==> src/rtl/counter_chain_sched_pkg.sv <==
// counter_pkg: FSM state encoding and count-width helper shared by the popcount scheduler.
package counter_pkg;
  typedef enum logic [1:0] {IDLE, RUN, HOLD} state_t;
  function automatic int cnt_w(input int w);
    return $clog2(w) + 1;
  endfunction
endpackage

==> src/rtl/counter_chain_sched_slice_counter.sv <==
// slice_counter: combinational popcount of one slice; swap point for a generalized-counter chain.
module slice_counter import counter_pkg::*; #(
  parameter int SLICE_W = 8
) (
  input  logic [SLICE_W-1:0]       bits,
  output logic [$clog2(SLICE_W):0] count
);
  localparam int CW = cnt_w(SLICE_W);
  always_comb begin
    count = '0;
    for (int i = 0; i < SLICE_W; i++) count = count + CW'(bits[i]);
  end
endmodule

==> src/rtl/counter_chain_sched.sv <==
// counter_chain_sched: sliced popcount with valid/ready handshakes, one slice per cycle.
// Optional threshold compare enabled by defining COUNTER_CHAIN_SCHED_THRESH_EN.
module counter_chain_sched import counter_pkg::*; #(
  parameter string OUTREG  = "FALSE",
  parameter int    IN_W    = 64,
  parameter int    SLICE_W = 8
) (
  input  logic                  clk,
  input  logic                  rst_n,
  input  logic                  in_valid,
  output logic                  in_ready,
  input  logic [IN_W-1:0]       in_data,
  output logic                  out_valid,
  input  logic                  out_ready,
  output logic [$clog2(IN_W):0] out_count,
  output logic                  busy
`ifdef COUNTER_CHAIN_SCHED_THRESH_EN
  ,
  input  logic [$clog2(IN_W):0] thresh,
  output logic                  out_ge
`endif
);
  localparam int N  = IN_W / SLICE_W;
  localparam int CW = cnt_w(IN_W);
  localparam int SW = cnt_w(SLICE_W);
  localparam int XW = cnt_w(N);
  state_t state, state_nx;
  logic [XW-1:0] idx;
  logic [CW-1:0] acc;
  logic [IN_W-1:0] shadow;
  logic [SW-1:0] slice_cnt;
  logic accept, last, done;
  slice_counter #(.SLICE_W(SLICE_W)) u_slice (
    .bits  (shadow[idx*SLICE_W +: SLICE_W]),
    .count (slice_cnt)
  );
  assign in_ready = state == IDLE;
  assign busy     = state != IDLE;
  assign accept   = in_ready && in_valid;
  assign last     = idx == XW'(N - 1);
  assign done     = out_valid && out_ready;
  always_comb begin
    state_nx = state == IDLE ? (in_valid ? RUN : IDLE) :
               state == RUN  ? (last ? HOLD : RUN) :
                               (done ? IDLE : HOLD);
  end
  always_ff @(posedge clk or negedge rst_n) begin
    if (!rst_n) begin
      state  <= IDLE;
      idx    <= '0;
      acc    <= '0;
      shadow <= '0;
    end else begin
      state <= state_nx;
      if (accept) begin
        shadow <= in_data;
        acc    <= '0;
        idx    <= '0;
      end else if (state == RUN) begin
        acc <= acc + CW'(slice_cnt);
        idx <= idx + XW'(1);
      end
    end
  end
  generate
    if (OUTREG == "TRUE") begin : g_reg
      // HOLD persists until the registered valid is consumed, adding exactly one cycle.
      always_ff @(posedge clk or negedge rst_n) begin
        if (!rst_n) begin
          out_valid <= 1'b0;
          out_count <= '0;
        end else begin
          out_valid <= state == HOLD && !done;
          out_count <= acc;
        end
      end
    end else begin : g_comb
      assign out_valid = state == HOLD;
      assign out_count = acc;
    end
  endgenerate
`ifdef COUNTER_CHAIN_SCHED_THRESH_EN
  logic [CW-1:0] thresh_r;
  always_ff @(posedge clk or negedge rst_n) begin
    if (!rst_n) thresh_r <= '0;
    else if (accept) thresh_r <= thresh;
  end
  assign out_ge = out_valid && out_count >= thresh_r;
`endif
endmodule

==> config.mk <==
export PLATFORM = ihp-sg13g2
export DESIGN_NAME = counter_chain_sched
export DESIGN_NICKNAME = d
export VERILOG_FILES = /design/src/rtl/counter_chain_sched_pkg.sv /design/src/rtl/counter_chain_sched_slice_counter.sv /design/src/rtl/counter_chain_sched.sv
export SDC_FILE = /design/constraint.sdc
export NUM_CORES = 1
export LEC_CHECK = 0
export ABC_AREA = 0
export ABC_CLOCK_PERIOD_IN_PS = 3200
export BUFFER_PORTS_ARGS = -buffer_cell sg13g2_buf_2
export CAP_MARGIN = 5
export CELL_PAD_IN_SITES_DETAIL_PLACEMENT = 1
export CELL_PAD_IN_SITES_GLOBAL_PLACEMENT = 1
export CORE_UTILIZATION = 48
export CTS_BUF_LIST = sg13g2_buf_4 sg13g2_buf_8
export DETAILED_ROUTE_END_ITERATION = 8
export PLACE_DENSITY = 0.85
export SKIP_CTS_REPAIR_TIMING = 1
export SYNTH_ARGS = -nofsm -noshare
export SYNTH_HDL_FRONTEND = slang
export SYNTH_HIERARCHICAL = 1
export SYNTH_SLANG_ARGS = --single-unit
==> constraint.sdc <==
create_clock -name clk -period 3.2 [get_ports clk]
set_input_delay 0.16 -clock clk [delete_from_list [all_inputs] [get_ports clk]]
set_output_delay 0.16 -clock clk [all_outputs]
set_load 0.01 [all_outputs]
==> run summary, run 1 <==
The run finished, with violations left. The checks that failed: fanout limit. The worst path arrival time is 3.10 ns. The floorplan step defined a die boundary enclosing 24700 µm². The total congestion overflow came out at 0. The violation count after the first detailed-routing iteration came out at ~180. The clock period minus worst slack came out at 2.89 ns.

The final-layout setup total negative slack came out at 0 ns. The overall routed net length came out at 14700 µm. Buffers inserted during clock tree synthesis total 17.

The synthesized area came out at around 7100 µm². The via-per-instance ratio is 6.34. The total of buffers placed on input and output ports came out at between 70 and 80. In this run the worst hold path is classified as in2reg. The area of the placeable core is 14200 µm². The number of primary I/O pins is 78. The floorplan step set the die height to 157 µm. CTS built an H-tree with a depth of 4. In the post-synthesis netlist, the cell with the most instances is sg13g2_dfrbpq_1.

The number of library cell types mapped by synthesis is 31. The detailed-placement wirelength estimate is 10400 µm. The placer's final routability congestion estimate is about 0.50.

The number of antenna violations at the first check in global routing is 0. The number of clock sinks came out at 77. The largest total area in the synthesized netlist belongs to sg13g2_dfrbpq_1.

The clock skew came out at roughly 0.0085 ns. The count of final max-slew check failures came out at 0. Entering global routing, the biggest net connects 17 pins. The chip width is 157 µm. The most instantiated flip-flop cell in the synthesis netlist is sg13g2_dfrbpq_1. The number of standard cells after synthesis came out at 311. The post-detailed-route wirelength per cell came out at 32.2 µm. The count of max-cap constraint violations came out at 0.

The share of cells above drive strength 1 came out at 21.9%. For this run, the post-layout net count is 523. The max-fanout violation count was 1. The worst setup path is of the reg2reg kind. In this run the remaining antenna-violating nets after routing total 0. The antenna diode instance count came out at 0.

Setup violations remaining at the end of the flow were counted as 0. The detailed router placed 2891 vias in this run. The clock network latency to the later pin of the worst-skew pair came out at around 0.33 ns. Yosys printed 4 warnings.

The number of placement rows came out at 31. The final clock period utilization by the worst path came out at 90.3%. Counting instances in the post-synthesis netlist gives the leading cell types as sg13g2_dfrbpq_1 (77), sg13g2_mux2_1 (67), sg13g2_nand2_1 (20), sg13g2_o21ai_1 (18), sg13g2_mux4_1 (16). In this run the clock root is driven by a sg13g2_buf_4.

The total iterations of the first detailed-routing run is 4. Compared with the post-synthesis result, the final layout area differs by 22.5%. The required time of the critical path is 3.41 ns. The highest net fanout along the worst path came out at 8. The initial core utilization is 50.2%. Counting every net in the synthesized netlist gives 379. The count of final hold-check violations is 0.

The capturing element type of the critical path is a flip-flop. The overall fraction of global-route tracks in use is 7.68%. The highest clock rate is approximately 350 MHz. The worst max-slew margin expressed relative to the limit is between 80% and 90%. The residual DRC count is 0. The first global-routing pass estimated 20900 µm of wire.

The maximum clock path buffer count is 2. TritonCTS built the clock tree. After synthesis, the mean cell area works out to 23.0 µm².

The via count of the first global-routing pass is 2998. The Metal2 routed wirelength after detailed routing came out at 9020 µm. By area the synthesized netlist is led by sg13g2_dfrbpq_1 (53%), sg13g2_mux2_1 (17%), sg13g2_mux4_1 (8.5%), sg13g2_buf_8 (3.0%), sg13g2_o21ai_1 (2.3%). Setup repair after global routing left no endpoint under its margin. The routed length on Metal3 came out at 5380 µm. STA classifies the critical path startpoint as a flip-flop.

The share of the synthesized area in the top cell type came out at 52.8%. The count of state elements after synthesis came out at 77. The slew at the pin closest to its max-slew limit is between 0.3 and 0.4 ns. The clock edge transition at the registers on the reported setup and hold paths came out at 0.03 ns. The sequential area share after synthesis came out at 52.8%. The number of well-tap cells placed came out at 0. Wire segments on Metal4 add up to about 270 µm in the final route.
-- state kept, by name, indices dropped and copies added, names as in the netlist --
signal     flops
shadow        64
out_count      7
idx            4
state          2
-- path summary, 6_finish.rpt --
path                       startpoint            to  cells past startpoint  slack (ns)
setup / recovery               idx[0]  out_count[6]                     15        0.31
hold / removal             in_data[3]     shadow[3]                      2        0.02
setup reg to reg               idx[0]  out_count[6]                     15        0.31
hold reg to reg            shadow[53]    shadow[53]                      1        0.32
max in group asynchronous       rst_n    shadow[29]                      4        2.29
min in group asynchronous       rst_n    shadow[19]                      1        0.10
-- layout by cell type (no fill, tap or decap), drive strengths merged, types with 10 or more instances in the layout --
cell type,Yosys,final
nor2,15,15
nand3,10,10
dlygate4sd3,0,34
dfrbpq,77,77
o21ai,18,18
buf,17,125
nand2,20,20
mux4,16,16
mux2,67,67
a21oi,15,15
-- worst max-delay path, cell delays in order, from the launching register on --
cell             delay [ns]
sg13g2_dfrbpq_1        0.43
sg13g2_buf_1           0.27
sg13g2_mux4_1          0.28
sg13g2_nand2_1         0.05
sg13g2_a21oi_1         0.12
sg13g2_xnor2_1         0.14
sg13g2_xnor2_1         0.17
sg13g2_or2_1           0.19
sg13g2_o21ai_1         0.11
sg13g2_a21o_1          0.12
sg13g2_nand3b_1        0.18
sg13g2_or2_1           0.19
sg13g2_nand3_1         0.08
sg13g2_a21oi_1         0.12
sg13g2_o21ai_1         0.14
sg13g2_mux2_1          0.18
-- per-layer routing --
metal   share of wire (%)  up-vias  global-route usage (%)
Metal1                  -     1488                       -
Metal2                 61     1361                    21.3
Metal3                 37       42                    10.5
Metal4                1.8        0                  0.0742
Metal5                  0        -                       0
-- cell type report --
| cell class | instances | area [µm²] |
|---|---|---|
| fill | 831 | 5480 |
| sequential | 77 | 3770 |
| multi-input combinational | 211 | 3060 |
| timing repair buffer | 142 | 1480 |
| clock buffer | 17 | 392 |
| inverter | 6 | 32.7 |
| clock inverter | 3 | 16.3 |
-- through the flow --
step | hold WS [ns] | cells | setup WS [ns] | utilization, % | area [µm²]
global route | 0.00266 | 456 | 0.115 | 61.5 | 8750
detailed placement | 0.307 | 402 | 0.411 | 54.7 | 7790
floorplan | 0.234 | 311 | 0.912 | - | 7150
finish | 0.0244 | 456 | 0.311 | 61.5 | 8750
CTS | -0.0454 | 422 | 0.342 | 57.6 | 8200
global placement | 0.295 | 402 | 0.554 | 54.7 | 7790
-- cell families after synthesis --
| family | after synthesis | share of synthesized area (%) |
|---|---|---|
| AOI/OAI and AO/OA | 41 | 5.61 |
| and+or+nand+nor | 75 | 9.22 |
| xor gates and xnor gates | 12 | 2.44 |
| DFF | 77 | 52.8 |
| buffers and inverters | 23 | 4.39 |
| muxes | 83 | 25.5 |
Power of run 1 is left out: the tool's default activity adds up to more than one toggle a clock period on the data nets, which glitch-free logic cannot reach.
==> inputs of run 2 (changes only) <==
--- a/config.mk
+++ b/config.mk
@@ -7,3 +7,3 @@
 export LEC_CHECK = 0
-export ABC_AREA = 0
+export ABC_AREA = 1
 export ABC_CLOCK_PERIOD_IN_PS = 3200
@@ -13,6 +13,6 @@
 export CELL_PAD_IN_SITES_GLOBAL_PLACEMENT = 1
-export CORE_UTILIZATION = 48
+export CORE_UTILIZATION = 45
 export CTS_BUF_LIST = sg13g2_buf_4 sg13g2_buf_8
 export DETAILED_ROUTE_END_ITERATION = 8
-export PLACE_DENSITY = 0.85
+export PLACE_DENSITY = 0.84
 export SKIP_CTS_REPAIR_TIMING = 1
@@ -20,3 +20,2 @@
 export SYNTH_HDL_FRONTEND = slang
-export SYNTH_HIERARCHICAL = 1
 export SYNTH_SLANG_ARGS = --single-unit
==> constraint.sdc (replaced) <==
create_clock -name clk -period 3.2 [get_ports clk]
set_input_delay 0.48 -clock clk [delete_from_list [all_inputs] [get_ports clk]]
set_output_delay 0.48 -clock clk [all_outputs]
set_load 0.01 [all_outputs]
==> run summary, run 2 <==
The first-pass GRT wire length came out at 24300 µm (+16%). The clock edge transition at the registers on the reported setup and hold paths is 0.03 ns (about the same). Yosys instantiated no cell more often than sg13g2_dfrbpq_1. The startpoint type of the worst setup path is a flip-flop.

The flow ran to the end, but the final reports show violations. The checks that failed: fanout limit. The number of antenna violations at the first check in global routing is 0 (unchanged).

The synthesis-to-finish area growth is 16.3%. The CTS H-tree depth came out at 4 (unchanged). The fraction of the mapped netlist area in compound gates is 14.7% (+9.1 points). The worst hold slack after final layout came to 0.294 ns (+0.269 ns). The critical path is of the reg2reg type. The largest net degree at the start of global routing came to 17 (unchanged). The number of standard cells after synthesis is 479 (+54%).

The via-per-instance ratio is 5.82 (-8.3%). The chip width is 163 µm (+3.5%). The highest clock rate came to 363 MHz (+5.0%). The clock skew came out at 0.00841 ns (-0.0000747 ns). The number of library cell types mapped by synthesis came out at 27 (-13%). The number of placement rows came to 33 (+6.5%). The min-delay analysis places its worst path in the category reg2reg. The residual DRC count came out at 0 (unchanged). The total of warnings raised by yosys came to 1 (-3). The count of state elements after synthesis came out at 77 (unchanged). The total iterations of the first detailed-routing run came out at 4 (unchanged). The setup violation total in the final timing report is 0 (unchanged). The sequential area share after synthesis came out at 51.5% (-1.3 points). The share of cells above drive strength 1 is 20.6% (-1.3 points). The area of the placeable core came out at 15900 µm² (+12%).

The highest net fanout along the worst path is 8 (unchanged). The count of final hold-check violations came out at 0 (unchanged). The flip-flop and latch area is 3770 µm² (unchanged). The number of clock sinks came out at 77 (unchanged).

The post-detailed-route wirelength per cell was 25.1 µm (-22%). The count of placed standard cells including taps came to 577 (+44%). The worst slack after detailed placement is 0.431 ns (+0.0199 ns).

The worst path arrival time is 2.97 ns (-0.13 ns). Setup repair after global routing left no endpoint under its margin. The slew at the pin closest to its max-slew limit is 0.227 ns (-0.163 ns). The required time of the critical path came out at 3.42 ns (about the same). The overall fraction of global-route tracks in use came out at 8.05% (+0.36 points).

The antenna diode instance count came out at 0 (unchanged). The post-layout instance count excluding filler cells was 597 (+31%). The worst max-slew margin expressed relative to the limit came out at 90.9% (+6.5 points). The synthesized area per cell is 15.3 µm² (-33%).

The maximum clock path buffer count came to 2 (unchanged). In the layout the commonest cells are sg13g2_buf_2 (80), sg13g2_dfrbpq_1 (77), sg13g2_a21oi_1 (71). The area occupied by multi-input gates came out at 2900 µm² (-5.2%). TritonCTS built the clock tree.

The area share of and/or/nand/nor cells after synthesis came out at 19.2% (+10 points). The number of primary I/O pins came out at 78 (unchanged). Among all flip-flop cells after synthesis, the most frequent one is sg13g2_dfrbpq_1. The detailed-placement wirelength estimate was 12300 µm (+19%). The flip-flop count of the largest register after layout was 64 (unchanged). The final clock period utilization by the worst path is 86.0% (-4.3 points).

The die footprint is 26400 µm² (+7.2%). Leaving out fill and tap cells, the most frequent cell in the layout is sg13g2_buf_2. The net count after synthesis came to 547 (+44%).

The via count of the first global-routing pass is 3765 (+26%). The clock network latency to the later pin of the worst-skew pair came out at 0.33 ns (about the same). The largest registers in the layout are shadow x64, out_count x7, idx x4. The max-fanout violation count is 1 (unchanged).

The synthesized area is 7320 µm² (+2.4%). The cell at the root of the clock tree is sg13g2_buf_4. The synthesized-area fraction occupied by xor and xnor cells is 0.793% (-1.6 points). Ranked by total cell area, the synthesized netlist is headed by sg13g2_dfrbpq_1 (52%), sg13g2_a21oi_1 (8.8%), sg13g2_nor2_1 (5.4%), sg13g2_nand3_1 (5.1%), sg13g2_mux2_1 (5.0%). The vertical die dimension came out at 163 µm (+3.5%). The initial core utilization came out at 46.1% (-4.1 points). The setup slack of the critical path after layout is 0.448 ns (+0.137 ns).

The overall routed net length came out at 15000 µm (+2.3%). The clock period minus worst slack is 2.75 ns (-0.137 ns). The cell type with the largest total area after synthesis is sg13g2_dfrbpq_1. The count of max-cap constraint violations is 0 (unchanged). The total congestion overflow came out at 0 (unchanged). The total of buffers placed on input and output ports came out at 77 (unchanged). The via count of the routed design came to 3472 (+20%). The violation count after the first detailed-routing iteration came out at 167 (-4.6%). STA classifies the critical path endpoint as a flip-flop. The number of nets with antenna violations after routing came out at 0 (unchanged). By area, the combinational part of the netlist is dominated by simple AND/OR/NAND/NOR gates. The placer's final routability congestion estimate came out at 0.501 (about the same). The layout filler cell count is 1117 (+34%). The mux contribution to synthesized area is 4.96% (-21 points). The count of final max-slew check failures came to 0 (unchanged). The number of well-tap cells placed is 0 (unchanged). The number of CTS-inserted buffers is 17 (unchanged). The final-layout setup total negative slack is 0 ns (unchanged). The commonest cells after synthesis are sg13g2_dfrbpq_1 (77), sg13g2_a21oi_1 (71), sg13g2_inv_1 (66), sg13g2_nor2_1 (54), sg13g2_nand2_1 (48). The number of nets in the layout came out at 664 (+27%). The share of the synthesized area in the top cell type was 51.5% (-1.3 points). The register with the most flip-flops in the final layout is shadow.
-- run 2: changes by cell type in the layout (fill, tap and decap cells not counted), sizes merged, moves of 31 or more --
cell	change
nand3	+31
inv	+63
nand2	+40
mux2	-47
dlygate4sd3	-34
a21oi	+61
nor2	+42
-- run 2: layout make-up --
type	instances	area share, %
clock buffers	17	4.60
clock inverters	3	0.192
inverters	69	4.52
multi-input cells	307	34.1
flip-flops and latches	77	44.3
repair buffers	124	12.3
-- run 2: critical path, stage by stage (launching register included) --
cell and delay, ns:
sg13g2_dfrbpq_1 0.27, sg13g2_buf_1 0.20, sg13g2_inv_2 0.05, sg13g2_buf_1 0.17, sg13g2_nand3_1 0.09, sg13g2_nand3_1 0.10
sg13g2_nor2b_2 0.12, sg13g2_nand2_2 0.05, sg13g2_nand3_1 0.14, sg13g2_nand2_2 0.07, sg13g2_nand2_2 0.08, sg13g2_nand3_1 0.08
sg13g2_nand2_2 0.08, sg13g2_nand2_2 0.05, sg13g2_nand3_1 0.12, sg13g2_a21oi_2 0.15, sg13g2_inv_1 0.06, sg13g2_nand2_1 0.05
sg13g2_nand3_1 0.15, sg13g2_a21oi_2 0.12, sg13g2_o21ai_1 0.11, sg13g2_nand2_2 0.06, sg13g2_nand2_2 0.08, sg13g2_nand3_1 0.06
sg13g2_nand2_1 0.07, sg13g2_nor2b_2 0.05
-- run 2: path summary, 6_finish.rpt --
kind	from	to	slack (ns)	cells after the start
worst max-delay path	idx[0]	out_count[5]	0.45	25
worst min-delay path	shadow[15]	shadow[15]	0.29	2
worst max register to register	idx[0]	out_count[5]	0.45	25
worst min register to register	shadow[15]	shadow[15]	0.29	2
max in group asynchronous	rst_n	shadow[55]	1.91	5
min in group asynchronous	rst_n	shadow[37]	0.38	1
-- run 2: through the flow --
| step | utilization [%] | area, µm² |
|---|---|---|
| 3_5_place_dp | 51.1 | 8100 |
| 6_report | 53.6 | 8510 |
| 4_1_cts | 53.6 | 8510 |
| 5_1_grt | 53.6 | 8510 |
| 3_3_place_gp | 51.1 | 8100 |
| 2_1_floorplan | - | 7320 |
-- run 2: routing by layer --
layer | track usage [%] | routed length (µm) | vias to the layer above
Metal5 | 0 | 19 | -
Metal4 | 0.139 | 284 | 2
Metal3 | 11.1 | 5810 | 46
Metal2 | 22.2 | 8890 | 1573
Metal1 | - | - | 1851
-- run 2: logic make-up (layout without fill, tap and decap cells) --
| group | count (synthesis) | after routing |
|---|---|---|
| flops | 77 | 77 |
| mux | 20 | 20 |
| xor+xnor | 4 | 4 |
| compound gates | 113 | 113 |
| buf+inv | 95 | 213 |
| simple gates | 170 | 170 |
Power of run 2 is left out for the same reason.
==> inputs of run 3 (changes only) <==
Settings changed: ABC_AREA 1 to unset, CORE_UTILIZATION 45 to 48.
==> run summary, run 3 <==
The flow ran to the end, but the final reports show violations. The checks that failed: fanout limit. The max-fanout violation count was 1 (unchanged). The vertical die dimension came to 162 µm (-0.57%). The clock network latency to the later pin of the worst-skew pair is 0.34 ns (about the same). The layout filler cell count is 981 (-12%). The flip-flop count of the largest register after layout was 64 (unchanged). The count of final max-slew check failures was 0 (unchanged). The highest clock rate is 368 MHz (+1.3%). The via count of the routed design is 3148 (-9.3%).

shadow holds more flip-flops than any other register. The chip width came out at 162 µm (-0.57%). The startpoint type of the worst setup path is a flip-flop.

The number of nets in the layout came out at 535 (-19%). The number of well-tap cells placed was 0 (unchanged). Sorting the synthesized cells by area gives the leading types as sg13g2_dfrbpq_1 (49%), sg13g2_mux2_1 (18%), sg13g2_mux4_1 (7.4%), sg13g2_xnor2_1 (2.1%), sg13g2_o21ai_1 (1.9%). STA classifies the critical path endpoint as a flip-flop. The slew at the pin closest to its max-slew limit came out at 0.312 ns (+0.0846 ns). The number of standard cells after synthesis came out at 364 (-24%).

The number of primary I/O pins came out at 78 (unchanged). The antenna diode instance count came to 0 (unchanged). The setup violation total in the final timing report came out at 0 (unchanged). The worst path arrival time is 2.93 ns (-0.04 ns). The final-layout setup total negative slack is 0 ns (unchanged). The area of the placeable core is 15700 µm² (-0.75%).

The largest net degree at the start of global routing is 17 (unchanged). The die footprint came out at 26100 µm² (-1.1%). Ranked by instance count, the synthesized netlist is headed by sg13g2_dfrbpq_1 (77), sg13g2_mux2_1 (75), sg13g2_nand2_1 (19), sg13g2_nor2_1 (17), sg13g2_o21ai_1 (16). The clock skew was 0.00965 ns (+0.00124 ns).

The violation count after the first detailed-routing iteration came out at 258 (+54%). The root buffer cell chosen for the clock tree is sg13g2_buf_4. The number of CTS-inserted buffers came to 17 (unchanged). The maximum clock path buffer count was 2 (unchanged). The clock tree from TritonCTS is built. The placer's final routability congestion estimate came out at 0.551 (+10%).

The first-pass GRT wire length came to 24600 µm (+1.3%). The overall fraction of global-route tracks in use is 8.41% (+0.36 points). The clock period minus worst slack is 2.72 ns (-0.0358 ns). The via-per-instance ratio came out at 6.73 (+16%).

The number of placement rows was 33 (unchanged). Setup repair after global routing left no endpoint under its margin. The synthesized area came out at 7690 µm² (+5.1%).

The most frequent standard cell in the layout excluding fill and tap cells is sg13g2_buf_2. The highest net fanout along the worst path came out at 8 (unchanged). The total congestion overflow is 0 (unchanged). The flip-flop and latch area came out at 3770 µm² (unchanged). The number of clock sinks is 77 (unchanged). The required time of the critical path came out at 3.41 ns (about the same). The detailed-placement wirelength estimate is 12300 µm (-0.25%). The total iterations of the first detailed-routing run is 4 (unchanged). The final clock period utilization by the worst path came out at 84.9% (-1.1 points).

The count of max-cap constraint violations came out at 0 (unchanged). The clock edge transition at the registers on the reported setup and hold paths is 0.03 ns (about the same). The area occupied by multi-input gates came out at 3530 µm² (+22%). The category of the critical setup timing path is reg2reg. Among all flip-flop cells after synthesis, the most frequent one is sg13g2_dfrbpq_1. The share of cells above drive strength 1 is 21.2% (+0.55 points). The total of warnings raised by yosys is 1 (unchanged). The count of final hold-check violations was 0 (unchanged). The net count after synthesis came out at 432 (-21%). The type of the worst min-delay path is in2reg.

The number of antenna violations at the first check in global routing is 0 (unchanged). The post-detailed-route wirelength per cell came out at 33.6 µm (+34%). The number of nets with antenna violations after routing is 0 (unchanged). Among all cell types in the netlist, the one instantiated most often is sg13g2_dfrbpq_1. The number of library cell types mapped by synthesis is 35 (+30%). The worst max-slew margin expressed relative to the limit is 87.6% (-3.4 points).

In the final layout, the registers with the most flip-flops are shadow x64, out_count x7, idx x4. sg13g2_dfrbpq_1 takes more of the synthesized area than any other cell. The overall routed net length was 15700 µm (+4.8%).

In the layout the commonest cells are sg13g2_buf_2 (78), sg13g2_dfrbpq_1 (77), sg13g2_mux2_1 (75). The count of state elements after synthesis is 77 (unchanged). Compared with the post-synthesis result, the final layout area differs by 13.6%.

The CTS H-tree depth came to 4 (unchanged). The total of buffers placed on input and output ports is 77 (unchanged). The initial core utilization is 48.9% (+2.7 points). The via count of the first global-routing pass is 3414 (-9.3%). The synthesized area per cell came out at 21.1 µm² (+38%).

The share of the synthesized area in the top cell type is 49.0% (-2.5 points). The sequential area share after synthesis came out at 49.0% (-2.5 points). The residual DRC count came out at 0 (unchanged).
-- run 3: cell count changes after synthesis, moves of 8 or more --
cell            before  now
sg13g2_a21o_1        1    9
sg13g2_o21ai_1      29   16
sg13g2_inv_1        66   10
sg13g2_mux4_1        0   15
sg13g2_nor2_1       54   17
sg13g2_nand2_2      12    1
sg13g2_nand3_1      41   10
sg13g2_nand2_1      48   19
sg13g2_a21oi_1      71   14
sg13g2_mux2_1       20   75
-- run 3: routing by layer --
layer / global-route usage (%) / wire [µm] / vias to the layer above
Metal1: - / - / 1607
Metal2: 22.5 / 9050 / 1495
Metal3: 12.1 / 6380 / 46
Metal4: 0.382 / 303 / 0
Metal5: 0 / 0 / -
-- run 3: final timing paths --
path / from / endpoint / slack [ns] / cells after the start
max in group asynchronous: rst_n / shadow[10] / 1.96 / 5
min in group asynchronous: rst_n / shadow[3] / 0.50 / 2
hold reg to reg: shadow[63] / shadow[63] / 0.32 / 1
hold / removal: out_ready / state[1] / 0.28 / 2
setup / recovery: idx[2] / out_count[2] / 0.48 / 13
setup reg to reg: idx[2] / out_count[2] / 0.48 / 13
-- run 3: layout make-up --
cell class	instances	share of cell area, %
inverter	10	0.623
sequential	77	43.2
multi-input combinational	247	40.4
timing repair buffer	114	11.1
clock inverter	3	0.187
clock buffer	17	4.49
-- run 3: cell families (layout without fill, tap and decap cells) --
family	count (synthesis)	count (layout)	share of synthesized area [%]
buffers and inverters	40	144	5.05
AO/OA/AOI/OAI	53	53	7.33
flip-flops	77	77	49.0
multiplexers	90	90	25.1
XOR/XNOR	15	15	2.83
AND/OR/NAND/NOR	89	89	10.7
-- run 3: critical path, stage by stage, from the launching register on --
cell and delay (ns):
sg13g2_dfrbpq_1 0.25, sg13g2_buf_2 0.24, sg13g2_mux2_1 0.21, sg13g2_mux4_1 0.27, sg13g2_nand2_2 0.08, sg13g2_xor2_1 0.12, sg13g2_xnor2_1 0.20, sg13g2_xnor2_1 0.32
sg13g2_nand3_1 0.28, sg13g2_a21o_1 0.19, sg13g2_a221oi_1 0.15, sg13g2_a22oi_1 0.11, sg13g2_nand2b_1 0.10, sg13g2_a22oi_1 0.08
-- run 3: stage by stage --
step           instance area, µm²  instances  utilization (%)  hold WS, ns  worst slack, ns
6_report                     8740        468             55.5        0.279            0.484
4_1_cts                      8740        468             55.5        0.279            0.490
3_5_place_dp                 8330        448             52.9        0.313            0.513
5_1_grt                      8740        468             55.5        0.243            0.251
2_1_floorplan                7690        364                -        0.299             1.02
3_3_place_gp                 8330        448             52.9        0.310            0.629
Power of run 3 is left out for the same reason.
